<file path="config.mk">
export PLATFORM = asap7
export DESIGN_NAME = rec_frame_packer
export DESIGN_NICKNAME = d
export VERILOG_FILES = /design/src/rtl/rec_frame_packer.sv
export SDC_FILE = /design/constraint.sdc
export NUM_CORES = 1
export LEC_CHECK = 0
export BUFFER_PORTS_ARGS = -buffer_cell BUFx2_ASAP7_75t_R
export CORE_ASPECT_RATIO = 0.9
export CORE_MARGIN = 1
export CORE_UTILIZATION = 46
export CORNER = BC
export CTS_CLUSTER_SIZE = 8
export DETAILED_ROUTE_END_ITERATION = 8
export GPL_TIMING_DRIVEN = 0
export PLACE_DENSITY = 0.6
export SETUP_SLACK_MARGIN = 30.0
export SKIP_LAST_GASP = 1
export SYNTH_ARGS = -nofsm -noshare
export SYNTH_HDL_FRONTEND = slang
export SYNTH_SLANG_ARGS = --single-unit
</file>
<file path="constraint.sdc">
# times in ps, capacitances in fF
create_clock -name clk_i -period 265 [get_ports clk_i]
set_input_delay 26.5 -clock clk_i [delete_from_list [all_inputs] [get_ports clk_i]]
set_output_delay 26.5 -clock clk_i [all_outputs]
set_load 1 [all_outputs]
</file>
<file path="src/rtl/rec_frame_packer.sv">
`timescale 1ns/1ps
// Serial-to-parallel packer for the ADC1/ADC2 recording streams: builds tagged
// word pairs, queues them in a small FIFO and reports truncation/overflow.
module rec_frame_packer #(
   parameter int ADC_BITS   = 10,
   parameter int FIFO_DEPTH = 8,
   parameter int FCNT_W     = 4
) (
   input  logic                           clk_i,
   input  logic                           reset_n_i,
   input  logic                           enable_i,
   input  logic                           bit_en_i,
   input  logic                           word_start_i,
   input  logic                           rec_data1_i,
   input  logic                           rec_data2_i,
   input  logic [4:0]                     adc_idx_i,
   input  logic                           clr_err_i,
   input  logic                           out_ready_i,
   output logic                           out_valid_o,
   output logic [FCNT_W+5+2*ADC_BITS-1:0] out_data_o,
   output logic [$clog2(FIFO_DEPTH):0]    fill_o,
   output logic                           err_short_o,
   output logic                           err_ovf_o
);

   localparam int OUT_W = FCNT_W + 5 + 2 * ADC_BITS;
   localparam int PTR_W = $clog2(FIFO_DEPTH);
   localparam int CNT_W = $clog2(ADC_BITS + 1);

   typedef enum logic [0:0] {IDLE, SHIFT} state_t;

   state_t              state_q;
   logic [ADC_BITS-2:0] sr1_q, sr2_q;
   logic [CNT_W-1:0]    bcnt_q;
   logic [FCNT_W-1:0]   fcnt_q, tag_q, fcnt_inc_d;
   logic [4:0]          idx_q;
   logic                push_q;
   logic [OUT_W-1:0]    entry_q;
   logic                qstart_d, short_set_d;

   logic [OUT_W-1:0]    mem_q [FIFO_DEPTH];
   logic [PTR_W-1:0]    wptr_q, rptr_q, rptr_d;
   logic [PTR_W:0]      fill_q, fill_d;
   logic                valid_q, pop_d, push_acc_d, ovf_set_d;
   logic [OUT_W-1:0]    head_q, head_d;
   logic                err_short_q, err_ovf_q;

   assign qstart_d    = bit_en_i & word_start_i;
   assign short_set_d = enable_i & qstart_d & (state_q == SHIFT);
   assign fcnt_inc_d  = fcnt_q + 1'b1;

   // Deserialiser: a qualified start always (re)loads bit 0, even mid-word.
   always_ff @(posedge clk_i or negedge reset_n_i) begin
      if (!reset_n_i) begin
         state_q <= IDLE;
         sr1_q   <= '0;
         sr2_q   <= '0;
         bcnt_q  <= '0;
         fcnt_q  <= '0;
         tag_q   <= '0;
         idx_q   <= '0;
         push_q  <= 1'b0;
         entry_q <= '0;
      end else begin
         push_q <= 1'b0;
         if (!enable_i) begin
            state_q <= IDLE;
            sr1_q   <= '0;
            sr2_q   <= '0;
            bcnt_q  <= '0;
         end else if (qstart_d) begin
            state_q <= SHIFT;
            sr1_q   <= {{(ADC_BITS-2){1'b0}}, rec_data1_i};
            sr2_q   <= {{(ADC_BITS-2){1'b0}}, rec_data2_i};
            bcnt_q  <= CNT_W'(1);
            idx_q   <= adc_idx_i;
            if (adc_idx_i == 5'd0) begin
               fcnt_q <= fcnt_inc_d;
               tag_q  <= fcnt_inc_d;
            end else begin
               tag_q  <= fcnt_q;
            end
         end else if (state_q == SHIFT && bit_en_i) begin
            if (bcnt_q == CNT_W'(ADC_BITS - 1)) begin
               push_q  <= 1'b1;
               entry_q <= {tag_q, idx_q, sr2_q, rec_data2_i, sr1_q, rec_data1_i};
               state_q <= IDLE;
               bcnt_q  <= '0;
            end else begin
               sr1_q  <= {sr1_q[ADC_BITS-3:0], rec_data1_i};
               sr2_q  <= {sr2_q[ADC_BITS-3:0], rec_data2_i};
               bcnt_q <= bcnt_q + 1'b1;
            end
         end
      end
   end

   // The head register is loaded from next-cycle FIFO state, bypassing the
   // memory when the entry being written becomes the new head.
   always_comb begin
      pop_d      = valid_q & out_ready_i;
      push_acc_d = push_q & ((fill_q != (PTR_W+1)'(FIFO_DEPTH)) | pop_d);
      ovf_set_d  = push_q & ~push_acc_d;
      rptr_d     = pop_d ? rptr_q + 1'b1 : rptr_q;
      fill_d     = fill_q;
      if (push_acc_d && !pop_d) begin
         fill_d = fill_q + 1'b1;
      end else if (pop_d && !push_acc_d) begin
         fill_d = fill_q - 1'b1;
      end
      head_d = '0;
      if (fill_d != '0) begin
         head_d = (push_acc_d && (wptr_q == rptr_d)) ? entry_q : mem_q[rptr_d];
      end
   end

   always_ff @(posedge clk_i) begin
      if (push_acc_d) begin
         mem_q[wptr_q] <= entry_q;
      end
   end

   always_ff @(posedge clk_i or negedge reset_n_i) begin
      if (!reset_n_i) begin
         wptr_q      <= '0;
         rptr_q      <= '0;
         fill_q      <= '0;
         valid_q     <= 1'b0;
         head_q      <= '0;
         err_short_q <= 1'b0;
         err_ovf_q   <= 1'b0;
      end else begin
         if (push_acc_d) begin
            wptr_q <= wptr_q + 1'b1;
         end
         rptr_q      <= rptr_d;
         fill_q      <= fill_d;
         valid_q     <= (fill_d != '0);
         head_q      <= head_d;
         err_short_q <= short_set_d | (err_short_q & ~clr_err_i);
         err_ovf_q   <= ovf_set_d | (err_ovf_q & ~clr_err_i);
      end
   end

   assign out_valid_o = valid_q;
   assign out_data_o  = head_q;
   assign fill_o      = fill_q;
   assign err_short_o = err_short_q;
   assign err_ovf_o   = err_ovf_q;

endmodule

</file>
---- After elaboration in Yosys (flattened, before gate mapping) ----
Memory sizes are Yosys's and may differ from the RTL's.
Index checks and enable logic that the tools add are counted.
operators by class
  shifts and indexed selects .............. 0
  $lt $le $gt $ge ......................... 0
  multiply operators ...................... 0
  muxes and demuxes ....................... 28
  add/sub/neg operators ................... 6
  bitwise logic cells ..................... 14
  div/mod/pow operators ................... 0
  equal/unequal tests ..................... 6
  reduce and logical (&&, ||, !) cells .... 13
operators by type and width
  operator                                                                 count
  9-bit two-way mux                                                        8
  29-bit two-way mux                                                       2
  4-bit two-way mux                                                        7
  4-bit by 1-bit adder with 4-bit output, second input constant            3
  1-bit two-way mux                                                        10
  1-bit AND                                                                8
  3-bit by 1-bit adder with 3-bit output, second input constant            2
  3-bit by 1-bit inequality test with 1-bit output, second input constant  2
  2-bit AND reduction                                                      3
  5-bit logical NOT                                                        1
  4-bit == test, second input constant                                     1
  1-bit logical AND                                                        4
  4-bit inequality test, second input constant                             1
  4-bit AND reduction                                                      1
  4-bit nonzero test                                                       1
  4-bit by 1-bit subtractor with 4-bit output, second input constant       1
  3-bit == test                                                            1
  3-bit two-way mux                                                        1
  3-bit inequality test, second input constant                             1
  1-bit inverter                                                           3
  1-bit OR                                                                 3
  3-bit AND reduction                                                      1
  1-bit logical NOT                                                        2
word-level totals
  bits in latches ......................... 0
  bits of input ports ..................... 14
  bits in read-only memories .............. 0
  output and inout bits ................... 36
  memory bits (writable) .................. 232
  register bits ........................... 104
  memories ................................ 1
memory list
  memory  depth  bits a word  read ports  clocked after Yosys merged registers in  wr ports  RTL line  text
  mem_q   8      29           1           0                                        1         41        logic [OUT_W-1:0] mem_q [FIFO_DEPTH];

---- Longest topological paths before layout ----
Gate-level depths: netlist (run 1).
  depth after elaboration ................. 9
  depth in mapped cells ................... 10
  gate-level depth less buffers ........... 7

---- Worst setup path after synthesis (run 1) ----
Ideal clock, no wire load.
  path kind ............................... register to register
  start point ............................. reg rptr_q[1]
  end point ............................... reg head_q[18], in the netlist out_data_o[18]
  stages on the path, launching flop included .. 10
  setup time .............................. 14.7 ps
  arrival ................................. 240.3 ps
  path slack .............................. 9.9 ps
  path through ............................ DFFASRHQNx1 BUFx2 OR4x1 XNOR2x2 INVx3 XNOR2x2 NOR2x1 BUFx3 BUFx4f OA31x2
between the ends
  word-level cells in the longest chain between the ends .. 6
RTL lines
  item                                                                            RTL line  text
  from (decl)                                                                     42        logic [PTR_W-1:0] wptr_q, rptr_q, rptr_d;
  from (signal assigned)                                                          136       rptr_q <= rptr_d;
  3-bit by 1-bit adder with 3-bit output                                          104       rptr_d = pop_d ? rptr_q + 1'b1 : rptr_q;
  3-bit two-way mux (*)                                                           104
  parallel branches: the longest is 2 deep, another holds memory read 8 x 29 bit  --
  29-bit two-way mux (*)                                                          113       head_d = (push_acc_d && (wptr_q == rptr_d)) ? entry_q : mem_q[rptr_d];
  29-bit two-way mux (*)                                                          112       if (fill_d != '0) begin
  via head_d[18]                                                                  45        logic [OUT_W-1:0] head_q, head_d;
  to (signal assigned)                                                            129       head_q <= '0;
  to (signal assigned)                                                            139       head_q <= head_d;
  to (decl)                                                                       45
Mark *: on every way through the listed nets, which the timed path passes.
A chain may end at the register's enable or synchronous reset.

---- Worst setup path after layout (run 1) ----
  start point ............................. reg valid_q, in the netlist out_valid_o
  end point ............................... reg head_q[24], in the netlist out_data_o[24]
between the ends
  word-level cells in the longest chain between the ends .. 9
RTL lines
  item                    RTL line  text
  from (decl)             44        logic valid_q, pop_d, push_acc_d, ovf_set_d;
  from (signal assigned)  138       valid_q <= (fill_d != '0);
  1-bit AND (*)           101       pop_d = valid_q & out_ready_i;
  1-bit OR                102       push_acc_d = push_q & ((fill_q != (PTR_W+1)'(FIFO_DEPTH)) | pop_d);
  1-bit AND               102
  1-bit logical NOT       108       end else if (pop_d && !push_acc_d) begin
  1-bit logical AND       108
  4-bit two-way mux       108
  4-bit two-way mux       106       if (push_acc_d && !pop_d) begin
  4-bit nonzero test      112
  29-bit two-way mux (*)  112
  via head_d[24]          45
The timed path passes the listed nets; every way through them passes the cells marked *.

==> impl.org, run 1 <==
** Timing
- Minimum clock period after layout :: 259 ps
- After layout, the worst path uses 97.7% of the clock period.
- Setup violations remaining at the end of the flow were counted as 0.
- At the pin with the least slew margin, the transition time is 201 ps.
- Final clock skew :: 7.48 ps
- The count of endpoints failing hold in the final timing report was 0.
- Max-slew violation count :: 0
- Setup repair after global routing could not meet its margin everywhere.
- Maximum achievable frequency :: 3860 MHz
- In the final timing run, aggregate negative setup slack is 0 ps.
- The worst pin sits at a relative slew slack of 37.3%.

** Clock network
- After clock tree synthesis, the clock-pin slew on the worst setup and hold paths is approximately 8.6 ps.
- The clock drives 336 sinks.
- Maximum root-to-sink buffer count :: 3
- TritonCTS built the clock tree.
- CTS built an H-tree with a depth of 2.
- Clock tree synthesis inserted a total of 47 buffers.
- Clock latency reported for the late side of the worst-skew pair :: 74 ps
- Clock tree root buffer cell :: BUFx8_ASAP7_75t_R

** Route
- After detailed routing, the M4 layer carries approximately 660 um of wire.
- In the routed design, unresolved DRC markers number 0.
- Total length of routed M3 wires :: between 3000 and 4000 um
- Via/cell ratio :: 8.16
- The pre-antenna-repair detailed-routing pass consisted of 4 iterations.
- Wires add up to approximately 6800 um.
- Count of antenna-violating nets left after detailed routing :: 0
- Routed length per instance :: 2.99 um
- Via count :: 18529
- Drt first-iter violations :: 458
- M2 routed wirelength after detailed routing :: approximately 2700 um

** Floorplan
- The floorplan step set the die height to 24.1 um.
- Number of top-level pins :: 50
- From left edge to right edge, the die measures 26.5 um.
- For this configuration, the core starts out at a cell density of 46.6%.
- Number of placement rows :: 81
- The region available for standard cell placement spans 535 sq um.
- Total Die Area :: 639 sq um

** Global route
- Gr ovfl total :: 0
- Entering global routing, the biggest net connects 56 pins.
- The via count of the first global-routing pass came to 16051.
- Global routing used 12.4% of the available tracks across all layers.
- The first global-routing pass estimated 9790 um of wire.

** Worst setup path
- Worst-path cell chain :: BUFx6f > OR4x1 > XNOR2x2 > INVx3 > XNOR2x2 > BUFx6f > BUFx6f > OA31x2 > OA31x2
- Data on the critical path is required at its endpoint by 322 ps.
- Setup slack on the worst flop-to-flop path :: 6 ps
- Buffers plus inverters on the worst setup path :: 4
- The critical path is of the reg2reg type.
- Cell with the largest stage delay on the worst path :: DFFASRHQNx1_ASAP7_75t_R
- Of all nets on the critical path, the largest fanout is 8.
- Crit-path leading delay family :: buffers and inverters
- In this design, the critical path's most frequently occurring cell is BUFx6f_ASAP7_75t_R.
- Type of element launching the critical path :: flip-flop
- STA classifies the critical path endpoint as a flip-flop.
- Delay contributed by the slowest stage of the critical path :: 46 ps
- Data on the critical path arrives at its endpoint at 316 ps.

** Layout
- Fraction of final layout cells sized beyond drive strength 1 :: 46.1%
- Final Net Count :: 2099
- Layout-stage area growth over the synthesis result :: 24.7%
- Number of diodes :: 0

** Power
- Maximum VDD drop :: about 7.8 mV
- P_leak :: 225 nW
- Total power :: around 0.0075 W
- Power density of the placed cells :: ~24000 mW/mm^2

** Logic synthesis
- Fraction of registers with async set/reset :: between 30% and 40%
- Average cell area after synthesis :: about 0.14 sq um
- After technology mapping, the gate count stands at 1756.
- The synthesized design contains 336 register bits.
- Synth warnings :: 1
- Seq/Total Area, Yosys :: 43.0%
- Top cell type by total area after synthesis :: DFFHQNx1_ASAP7_75t_R
- Area of the mapped netlist :: between 200 and 250 sq um
- Ranking of synthesized cells by area :: DFFHQNx1_ASAP7_75t_R (27%), DFFASRHQNx1_ASAP7_75t_R (16%), OA21x2_ASAP7_75t_R (12%)
- Most frequently used flop master after synthesis :: DFFHQNx1_ASAP7_75t_R
- Yosys top cell area share :: 27.2%
- The synthesized netlist contains 39 unique library cells.

** Placement
- Detailed placement ended at an HPWL of 4590 um.
- Port buffering added 47 buffers.
- The congestion estimate from routability-driven global placement came to 0.612.

** Worst hold path
- The path class of the tightest hold or removal check is in2reg.

** Job
- Maximum Capacitance Violations :: 0

** Run status
- Result of the run :: finished, final reports clean
sequential cells by signal, summed over array words and instances, names as in the netlist, 3 cells and up:
name        flops
mem_q         232
entry_q        29
out_data_o     29
sr1_q           9
sr2_q           9
idx_q           5
bcnt_q          4
fill_o          4
tag_q           4
rptr_q          3
wptr_q          3
cell usage after synthesis, drive strengths merged, types with 2 or more instances:
master	instances
AND2	21
AND3	106
AND4	4
AO21	12
AO22	3
AO221	31
AO31	2
AOI21	2
AOI211	42
AOI221	15
BUF	150
DFFASRHQN	104
DFFHQN	232
INV	129
NAND2	248
NOR2	93
OA21	284
OA211	46
OA31	57
OAI21	46
OAI22	17
OR2	9
OR3	36
OR4	49
XNOR2	8
XOR2	4
path summary, 6_finish.rpt:
| kind | endpoint | cells past startpoint | start |
|---|---|---|---|
| worst min-delay path | idx_q[1] | 5 | adc_idx_i[1] |
| min in group asynchronous | fill_o[2] | 6 | reset_n_i |
| worst max register to register | out_data_o[24] | 9 | out_valid_o |
| worst min register to register | sr1_q[8] | 1 | sr1_q[8] |
| worst max-delay path | out_data_o[24] | 9 | out_valid_o |
| max in group asynchronous | out_data_o[0] | 5 | reset_n_i |
cell families after synthesis:
logic type / after synthesis / synth area share (%)
and+or+nand+nor: 568 / 20.3
AOI/OAI and AO/OA: 560 / 29.0
DFF: 336 / 43.0
buffers and inverters: 279 / 6.95
xor gates and xnor gates: 12 / 0.773
other: 1 / 0.0176
cells in the final DEF, fill, tap and decap left out, types with 5 or more instances in the layout:
master / instances
OA21x2_ASAP7_75t_R: 284
DFFHQNx1_ASAP7_75t_R: 232
BUFx2_ASAP7_75t_R: 165
NAND2x1_ASAP7_75t_R: 125
INVx1_ASAP7_75t_R: 123
NAND2x2_ASAP7_75t_R: 123
AND3x1_ASAP7_75t_R: 105
DFFASRHQNx1_ASAP7_75t_R: 104
TIEHIx1_ASAP7_75t_R: 104
NOR2x1_ASAP7_75t_R: 91
BUFx6f_ASAP7_75t_R: 65
OA31x2_ASAP7_75t_R: 57
BUFx3_ASAP7_75t_R: 52
BUFx12f_ASAP7_75t_R: 47
OR4x1_ASAP7_75t_R: 46
OA211x2_ASAP7_75t_R: 46
OAI21x1_ASAP7_75t_R: 46
BUFx16f_ASAP7_75t_R: 45
AOI211x1_ASAP7_75t_R: 42
OR3x1_ASAP7_75t_R: 33
AO221x1_ASAP7_75t_R: 30
AND2x2_ASAP7_75t_R: 21
BUFx4f_ASAP7_75t_R: 19
OAI22x1_ASAP7_75t_R: 17
AOI221x1_ASAP7_75t_R: 15
AO21x1_ASAP7_75t_R: 11
XNOR2x2_ASAP7_75t_R: 8
OR2x2_ASAP7_75t_R: 7
BUFx8_ASAP7_75t_R: 5
worst min-delay path: cells and delay by family:
family	cells	cell delay [ps]
buffers and inverters	4	48
AO/OA/AOI/OAI	1	14
area by class of cell:
cell class              instances  area [sq um]
plain buffers                 150          19.4
repair buffers                177          20.0
fillers                      2664           224
clock buffers                  73          16.7
flip-flops and latches        336           107
tie cells                     104          4.55
inverters                     129          5.82
multi-input cells            1140           132
well taps                     162          4.72
metrics by stage:
step	hold slack [ps]	instance area [sq um]	util, %	std cells	setup slack (ps)
2_1_floorplan	9.60	255	-	1859	17.6
3_3_place_gp	40.5	263	49.2	2068	-15.0
5_1_grt	0.356	311	58.0	2271	3.99
4_1_cts	0.172	300	56.0	2252	11.8
3_5_place_dp	40.7	264	49.3	2069	-15.1
6_report	3.03	311	58.0	2271	6.20
where the power goes:
part,internal (W),switching [W],total [W]
sequential,0.00192,0.0000460,0.00197
combinational,0.00134,0.00156,0.00290
clock,0.00171,0.000876,0.00258
repair_timing:
action / 4_1_cts / 5_1_grt
hold endpoints to repair: 68 / 0
gates cloned: 23 / 10
gates resized for setup: 249 / 153
pin swaps: 31 / 14
endpoints found under the setup margin: 258 / 269
setup buffers: 44 / 9
hold buffers: 43 / 0
routing by layer:
layer | vias to the layer above | share of wire, % | global-route usage, %
M1 | 6641 | - | -
M2 | 10565 | 40 | 30.9
M3 | 1165 | 48 | 24.4
M4 | 158 | 9.7 | 2.98
M5 | 0 | 2.7 | 2.61
M6 | 0 | 0 | 0
M7 | - | 0 | 0
No activity file was read; power rests on OpenSTA's default activity.
==> run 2: changes to the inputs <==
==> constraint.sdc (replaced) <==
# times in ps, capacitances in fF
create_clock -name clk_i -period 265 [get_ports clk_i]
set_input_delay 13.25 -clock clk_i [delete_from_list [all_inputs] [get_ports clk_i]]
set_output_delay 13.25 -clock clk_i [all_outputs]
set_load 1 [all_outputs]
==> impl.org, run 2 (synthesis gave the netlist of run 1 again) <==
** Clock network
- Num Clock Sinks :: 336
- Clock transition at the registers of the reported paths :: 9 ps
- TritonCTS built the clock tree.
- At the later pin of the worst-skew pair, clock insertion delay measures 74 ps.
- Clock tree root buffer cell :: BUFx8_ASAP7_75t_R
- No sink is reached through more buffers than the 3 on the longest clock path.
- Number of buffers inserted during clock tree synthesis :: 47
- The H-tree generated during clock tree synthesis spans 2 levels.

** Timing
- In the post-route analysis, the smallest setup slack over all paths is about 7 ps.
- Hold_ws :: 5.21 ps
- Max-slew violation count :: 0
- Minimum clock period after layout :: 258 ps
- Setup violations remaining at the end of the flow were counted as 0.
- Measured slew at the worst slew-check pin :: 196 ps
- In the final timing run, aggregate negative setup slack is 0 ps.
- Setup repair after global routing could not meet its margin everywhere.
- The count of endpoints failing hold in the final timing report is 0.
- For the final database, setup skew stands at 7.60 ps.
- Maximum achievable frequency :: between 3000 and 4000 MHz
- After layout, the worst path uses 97.3% of the clock period.
- Headroom to the max-slew limit came out at 38.9%.

** Worst setup path
- Data required time of the critical path :: 323 ps
- The number of cells on the worst reg-to-reg path is 9.
- Counting stages on the worst path, the most repeated cell is BUFx6f_ASAP7_75t_R.
- Crit Path Category :: reg2reg
- The critical path contains buffers and inverters numbering 4 combined.
- In this run the worst path has a maximum fanout of 8.
- Crit-path leading delay family :: buffers and inverters
- Data arrival time at the worst-slack endpoint :: 316 ps
- Crit. path cell count :: 9
- Origin of the worst setup path :: out_valid_o
- Critical Path End Type :: flip-flop
- The largest single stage delay on the critical path is around 46 ps.
- STA classifies the critical path startpoint as a flip-flop.
- Launching point of the worst reg2reg path :: out_valid_o
- Cell with the largest stage delay on the worst path :: DFFASRHQNx1_ASAP7_75t_R
- Worst-path cell chain :: BUFx6f > OR4x1 > BUFx3 > AO21x1 > AO221x2 > NOR2x1 > BUFx6f > BUFx6f > OA31x2

** Global route
- Pin count of the biggest net entering global routing :: between 50 and 60
- Total GRT Usage :: roughly an eighth
- The first global-routing pass estimated 9850 um of wire.
- Gr ovfl total :: 0
- The via count of the first global-routing pass is 16140.

** Layout
- Of the cells placed in the final design, the portion with a size suffix greater than 1 is 46.5%.
- The top cell types in the final layout, fill and taps aside, are OA21x2_ASAP7_75t_R (284), DFFHQNx1_ASAP7_75t_R (232), BUFx2_ASAP7_75t_R (184).
- For this run, the post-layout net count is between 2000 and 2500.
- Number of diodes :: 0
- Layout-stage area growth over the synthesis result :: 25.4%
- The register with the most flip-flops in the final layout is mem_q.
- Flip-flop count of the largest register, all copies and words added :: 232
- The finished cells cover 312 sq um.
- The library cell used most frequently in the layout, excluding fill and tap cells, is OA21x2_ASAP7_75t_R.

** Worst hold path
- Worst Hold Class :: in2reg
- Counting instances, the worst hold path has a depth of 7.
- Start point of the worst min-delay path :: clr_err_i

** Placement
- Sum of net half-perimeters after detailed placement :: roughly 4600 um
- The placed instances occupy a cell area of approximately 260 sq um.
- Gp weighted congestion :: 0.612
- At the placement stage, the worst setup path has a slack of -15.1 ps.
- Buffers on Ports :: 47

** Floorplan
- Initial cell density of the core :: 46.6%
- Number of placement rows :: 81
- Number of top-level pins :: 50
- The floorplan step defined a die boundary enclosing roughly 640 sq um.
- In this run the vertical extent of the chip is 24.1 um.
- The die is 26.5 um wide.
- The core region is 535 sq um.

** Power
- After layout, the design draws a total of 0.00748 W.
- IR analysis of the VDD net gives a maximum drop of roughly 8 mV.
- The analysis attributes to cell leakage a power of ~230 nW.
- For this design the ratio of total power to cell area is between 20000 and 25000 mW/mm^2.

** Job
- Max-cap violations in this run came to 0.

** Route
- The count of nets left with antenna violations once routing finished came out at 0.
- Wire segments on M3 add up to 3250 um in the final route.
- The first detailed-routing pass took 4 iterations.
- For this run, design rule violations remaining after detail routing come to 0.
- After the first detailed-routing iteration, the DRC count stood at 427.
- Total detailed-routing wirelength :: 6830 um
- Via count :: 18571
- Dividing the detail-routed via count by the number of cells gives 8.11.
- Length of routed M4 wiring :: 631 um
- After detailed routing, the average wire length per cell comes to 2.98 um.
- M2 routed wirelength after detailed routing :: 2750 um

** Run status
- The run finished with clean final reports.
run 2: changes by cell type in the layout (fill, tap and decap cells not counted), sizes merged:
| cell | previous run | this run |
|---|---|---|
| BUF | 400 | 420 |
run 2: timing repair:
item                                    CTS  global route
setup buffers                            44            10
endpoints found under the setup margin  258           267
pin swaps                                31             8
hold endpoints to repair                 71             0
resized for setup                       249           154
cloned                                   23            10
hold buffers                             62             0
run 2: stage by stage:
step                      util [%]  std cells
final                         58.4       2291
after global routing          58.4       2291
after CTS                     56.3       2271
after detailed placement      49.3       2069
after global placement        49.2       2068
after floorplan                  -       1859
run 2: worst paths after layout:
| path | slack, ps | endpoint |
|---|---|---|
| setup reg to reg | 7 | out_data_o[4] |
| hold / removal | 5 | err_ovf_o |
| min in group asynchronous | 11 | fill_o[2] |
| setup / recovery | 7 | out_data_o[4] |
| max in group asynchronous | 185 | out_data_o[0] |
| hold reg to reg | 41 | sr1_q[8] |
run 2: cell type report:
cell class | count | area (sq um)
fill | 2655 | 223
multi-input combinational | 1140 | 132
sequential | 336 | 107
timing repair buffer | 197 | 21.7
buffer | 150 | 19.7
clock buffer | 73 | 16.7
inverter | 129 | 5.83
tap | 162 | 4.72
tie | 104 | 4.55
run 2: tightest hold or removal path: cells and delay by family:
family	cells	cell delay, ps
buf+inv	6	60
compound gates	1	16
run 2: power by group:
| part | leakage, nW | internal (W) | switching, W |
|---|---|---|---|
| Sequential | 49.4 | 0.00192 | 0.0000461 |
| Combinational | 162 | 0.00136 | 0.00156 |
| Clock | 16.2 | 0.00171 | 0.000878 |
run 2: routing by layer:
| metal | GRT usage [%] | up-vias | share of wire [%] |
|---|---|---|---|
| M7 | 0 | - | 0 |
| M6 | 0 | 0 | 0 |
| M5 | 2.64 | 0 | 2.9 |
| M4 | 2.98 | 162 | 9.2 |
| M3 | 24.6 | 1134 | 48 |
| M2 | 31.1 | 10594 | 40 |
| M1 | - | 6681 | - |
==> run 3: changes to the inputs <==
--- a/config.mk
+++ b/config.mk
@@ -10,10 +10,11 @@
 export CORE_MARGIN = 1
 export CORE_UTILIZATION = 46
 export CORNER = BC
+export CTS_BUF_LIST = BUFx4_ASAP7_75t_R
 export CTS_CLUSTER_SIZE = 8
 export DETAILED_ROUTE_END_ITERATION = 8
 export GPL_TIMING_DRIVEN = 0
-export PLACE_DENSITY = 0.6
+export PLACE_DENSITY = 0.72
 export SETUP_SLACK_MARGIN = 30.0
 export SKIP_LAST_GASP = 1
 export SYNTH_ARGS = -nofsm -noshare
==> constraint.sdc (replaced) <==
# times in ps, capacitances in fF
create_clock -name clk_i -period 265 [get_ports clk_i]
set_input_delay 26.5 -clock clk_i [delete_from_list [all_inputs] [get_ports clk_i]]
set_output_delay 26.5 -clock clk_i [all_outputs]
set_load 1 [all_outputs]
==> impl.org, run 3 (synthesis gave the netlist of run 1 again) <==
** Timing
- Setup violations, final :: 0
- Final clock skew :: 8.17 ps
- Setup total negative slack on the finished layout was measured at 0 ps.
- Rel. slew slack :: 74.2%
- Derived from the worst setup path, the maximum achievable clock frequency is 3860 MHz.
- After layout, the minimum clock period comes to 259 ps.
- The tightest hold path in the finished design has a slack of 6.17 ps.
- The count of endpoints failing hold in the final timing report came to 0.
- Final worst slack :: between 6 and 7 ps
- The max-slew violation total from the final report was 0.
- Setup repair after global routing could not meet its margin everywhere.
- The final critical path takes up 97.7% of the cycle.
- At the pin with the least slew margin, the transition time is about 83 ps.

** Floorplan
- Initial cell density of the core :: 46.6%
- Die Y-Extent :: 24.1 um
- The floorplan step set the die width to 26.5 um.
- The floorplan has 81 rows.
- In this run the count of I/O pins placed on the die edge is 50.
- Placeable core region :: 535 sq um
- The die covers 639 sq um.

** Clock network
- Num Clock Sinks :: roughly 340
- In this run, CTS created clock tree buffers numbering 57.
- H-tree depth reported by CTS :: 2
- Maximum root-to-sink buffer count :: 3
- After clock tree synthesis, the clock-pin slew on the worst setup and hold paths is 15 ps.
- Clock tree from TritonCTS :: done
- Clock latency on the worst-skew pair, taken at its later pin, is 80 ps.
- Clock tree root buffer cell :: BUFx4_ASAP7_75t_R

** Worst hold path
- Worst Hold Class :: in2reg

** Layout
- Counting flops per register, the top entry is mem_q.
- After filler insertion, the fill cell instance count of the layout stands at 2425.
- The final layout contains 2119 nets.
- From synthesis to final layout, the design area changed by 20.0%.
- The library cell used most frequently in the layout, excluding fill and tap cells, is OA21x2_ASAP7_75t_R.
- The register with the most flip-flops in the layout has between 200 and 250 of them.
- The library cells used most frequently in the layout, excluding fill and tap cells, are OA21x2_ASAP7_75t_R (284), DFFHQNx1_ASAP7_75t_R (232), NAND2x1_ASAP7_75t_R (194).
- The number of antenna diodes in the final layout is 0.
- Registers take 107 sq um.
- Fraction of final layout cells sized beyond drive strength 1 :: 43.7%
- Area used by multi-input combinational logic :: 128 sq um

** Worst setup path
- The critical path is of the reg2reg type.
- Critical Path End Type :: flip-flop
- In this run the worst path has a maximum fanout of 10.
- Data required time of the critical path :: 328 ps
- Type of element launching the critical path :: flip-flop
- Data arrival time at the worst-slack endpoint :: 322 ps

** Placement
- Buffers on Ports :: between 40 and 50
- At the end of routability-driven placement, the weighted congestion stood at roughly 0.64.
- Pre-CTS WS :: -10.1 ps
- Sum of net half-perimeters after detailed placement :: 4450 um

** Route
- Count of TritonRoute iterations in the first routing pass :: 4
- Via/cell ratio :: 8.08
- Post-route DRC :: 0
- Total detailed-routing wirelength :: ~6500 um
- Drt first-iter violations :: 418
- The routed layout has 18681 vias.
- Dividing the detail-routed wire length by the instance count gives between 2 and 3 um.
- In this run the remaining antenna-violating nets after routing total 0.

** Global route
- The first global-routing pass estimated 9250 um of wire.
- Vias in the first global route :: approximately 16000
- Entering global routing, the biggest net connects 38 pins.
- Total GRT Usage :: 11.5%
- Gr ovfl total :: 0

** Power
- Power density of the placed cells :: 21400 mW/mm^2
- Total power :: around 0.0064 W
- P_leak :: 209 nW
- Maximum VDD drop :: 8.02 mV

** Run status
- The flow ran to the end, and the final reports show no timing, DRC or antenna violations.

** Job
- Maximum Capacitance Violations :: 0
run 3: cell count changes in the layout (fill, tap and decap cells not counted), sizes merged:
cell  delta
INV     +18
BUF      +4
run 3: worst max-delay path: stages (launching register included):
cell and delay [ps]:
DFFASRHQNx1_ASAP7_75t_R 50, BUFx3_ASAP7_75t_R 19, OR3x2_ASAP7_75t_R 33, BUFx6f_ASAP7_75t_R 20, BUFx3_ASAP7_75t_R 24, BUFx3_ASAP7_75t_R 27
OAI21x1_ASAP7_75t_R 13, OA211x2_ASAP7_75t_R 22, OA31x2_ASAP7_75t_R 20
run 3: cell type report:
| class | count | share of cell area [%] |
|---|---|---|
| multi-input cells | 1140 | 42.9 |
| flip-flops and latches | 336 | 35.8 |
| repair buffers | 187 | 6.54 |
| plain buffers | 150 | 6.36 |
| clock buffers | 87 | 2.97 |
| inverters | 129 | 1.96 |
| well taps | 162 | 1.58 |
| tie cells | 104 | 1.52 |
| clock inverters | 18 | 0.346 |
run 3: path summary, 6_finish.rpt:
| kind | start | to | slack (ps) | cells past startpoint |
|---|---|---|---|---|
| max | rptr_q[0] | out_data_o[19] | 6 | 8 |
| min | enable_i | bcnt_q[2] | 6 | 5 |
| max reg2reg | rptr_q[0] | out_data_o[19] | 6 | 8 |
| min reg2reg | sr2_q[7] | sr2_q[8] | 40 | 1 |
| max in group asynchronous | reset_n_i | out_data_o[7] | 192 | 8 |
| min in group asynchronous | reset_n_i | fill_o[1] | 13 | 6 |
run 3: per-layer routing:
metal  vias up  part of all wire, %  wire length [um]  GRT usage (%)
M7           -                0.015                 1        0.00874
M6           2                0.031                 2              0
M5           4                  2.6               168           2.36
M4         209                   13               865           3.69
M3        1407                   48              3140           22.6
M2       10356                   36              2320           27.8
M1        6703                    -                 -              -
run 3: where the power goes:
group          leakage [nW]  switching [W]  internal (W)  total, W
Clock                  7.19       0.000732      0.000793   0.00152
Sequential             49.4      0.0000475       0.00190   0.00195
Combinational           153        0.00155       0.00136   0.00291
Total                   209        0.00233       0.00406   0.00638
run 3: what timing repair did:
action                                  CTS  global route
hold buffers                             50             2
hold endpoints to repair                 78             5
gates cloned                              5            23
endpoints found under the setup margin  255           213
resized for setup                        92           199
setup buffers                            36            21
pin swaps                                13             7
run 3: per-stage QoR:
| stage | cells | instance area [sq um] | util (%) |
|---|---|---|---|
| after floorplan | 1859 | 255 | - |
| after global placement | 2068 | 263 | 49.2 |
| after detailed placement | 2071 | 264 | 49.4 |
| after CTS | 2267 | 284 | 53.2 |
| after global routing | 2313 | 299 | 55.9 |
| final | 2313 | 299 | 55.9 |
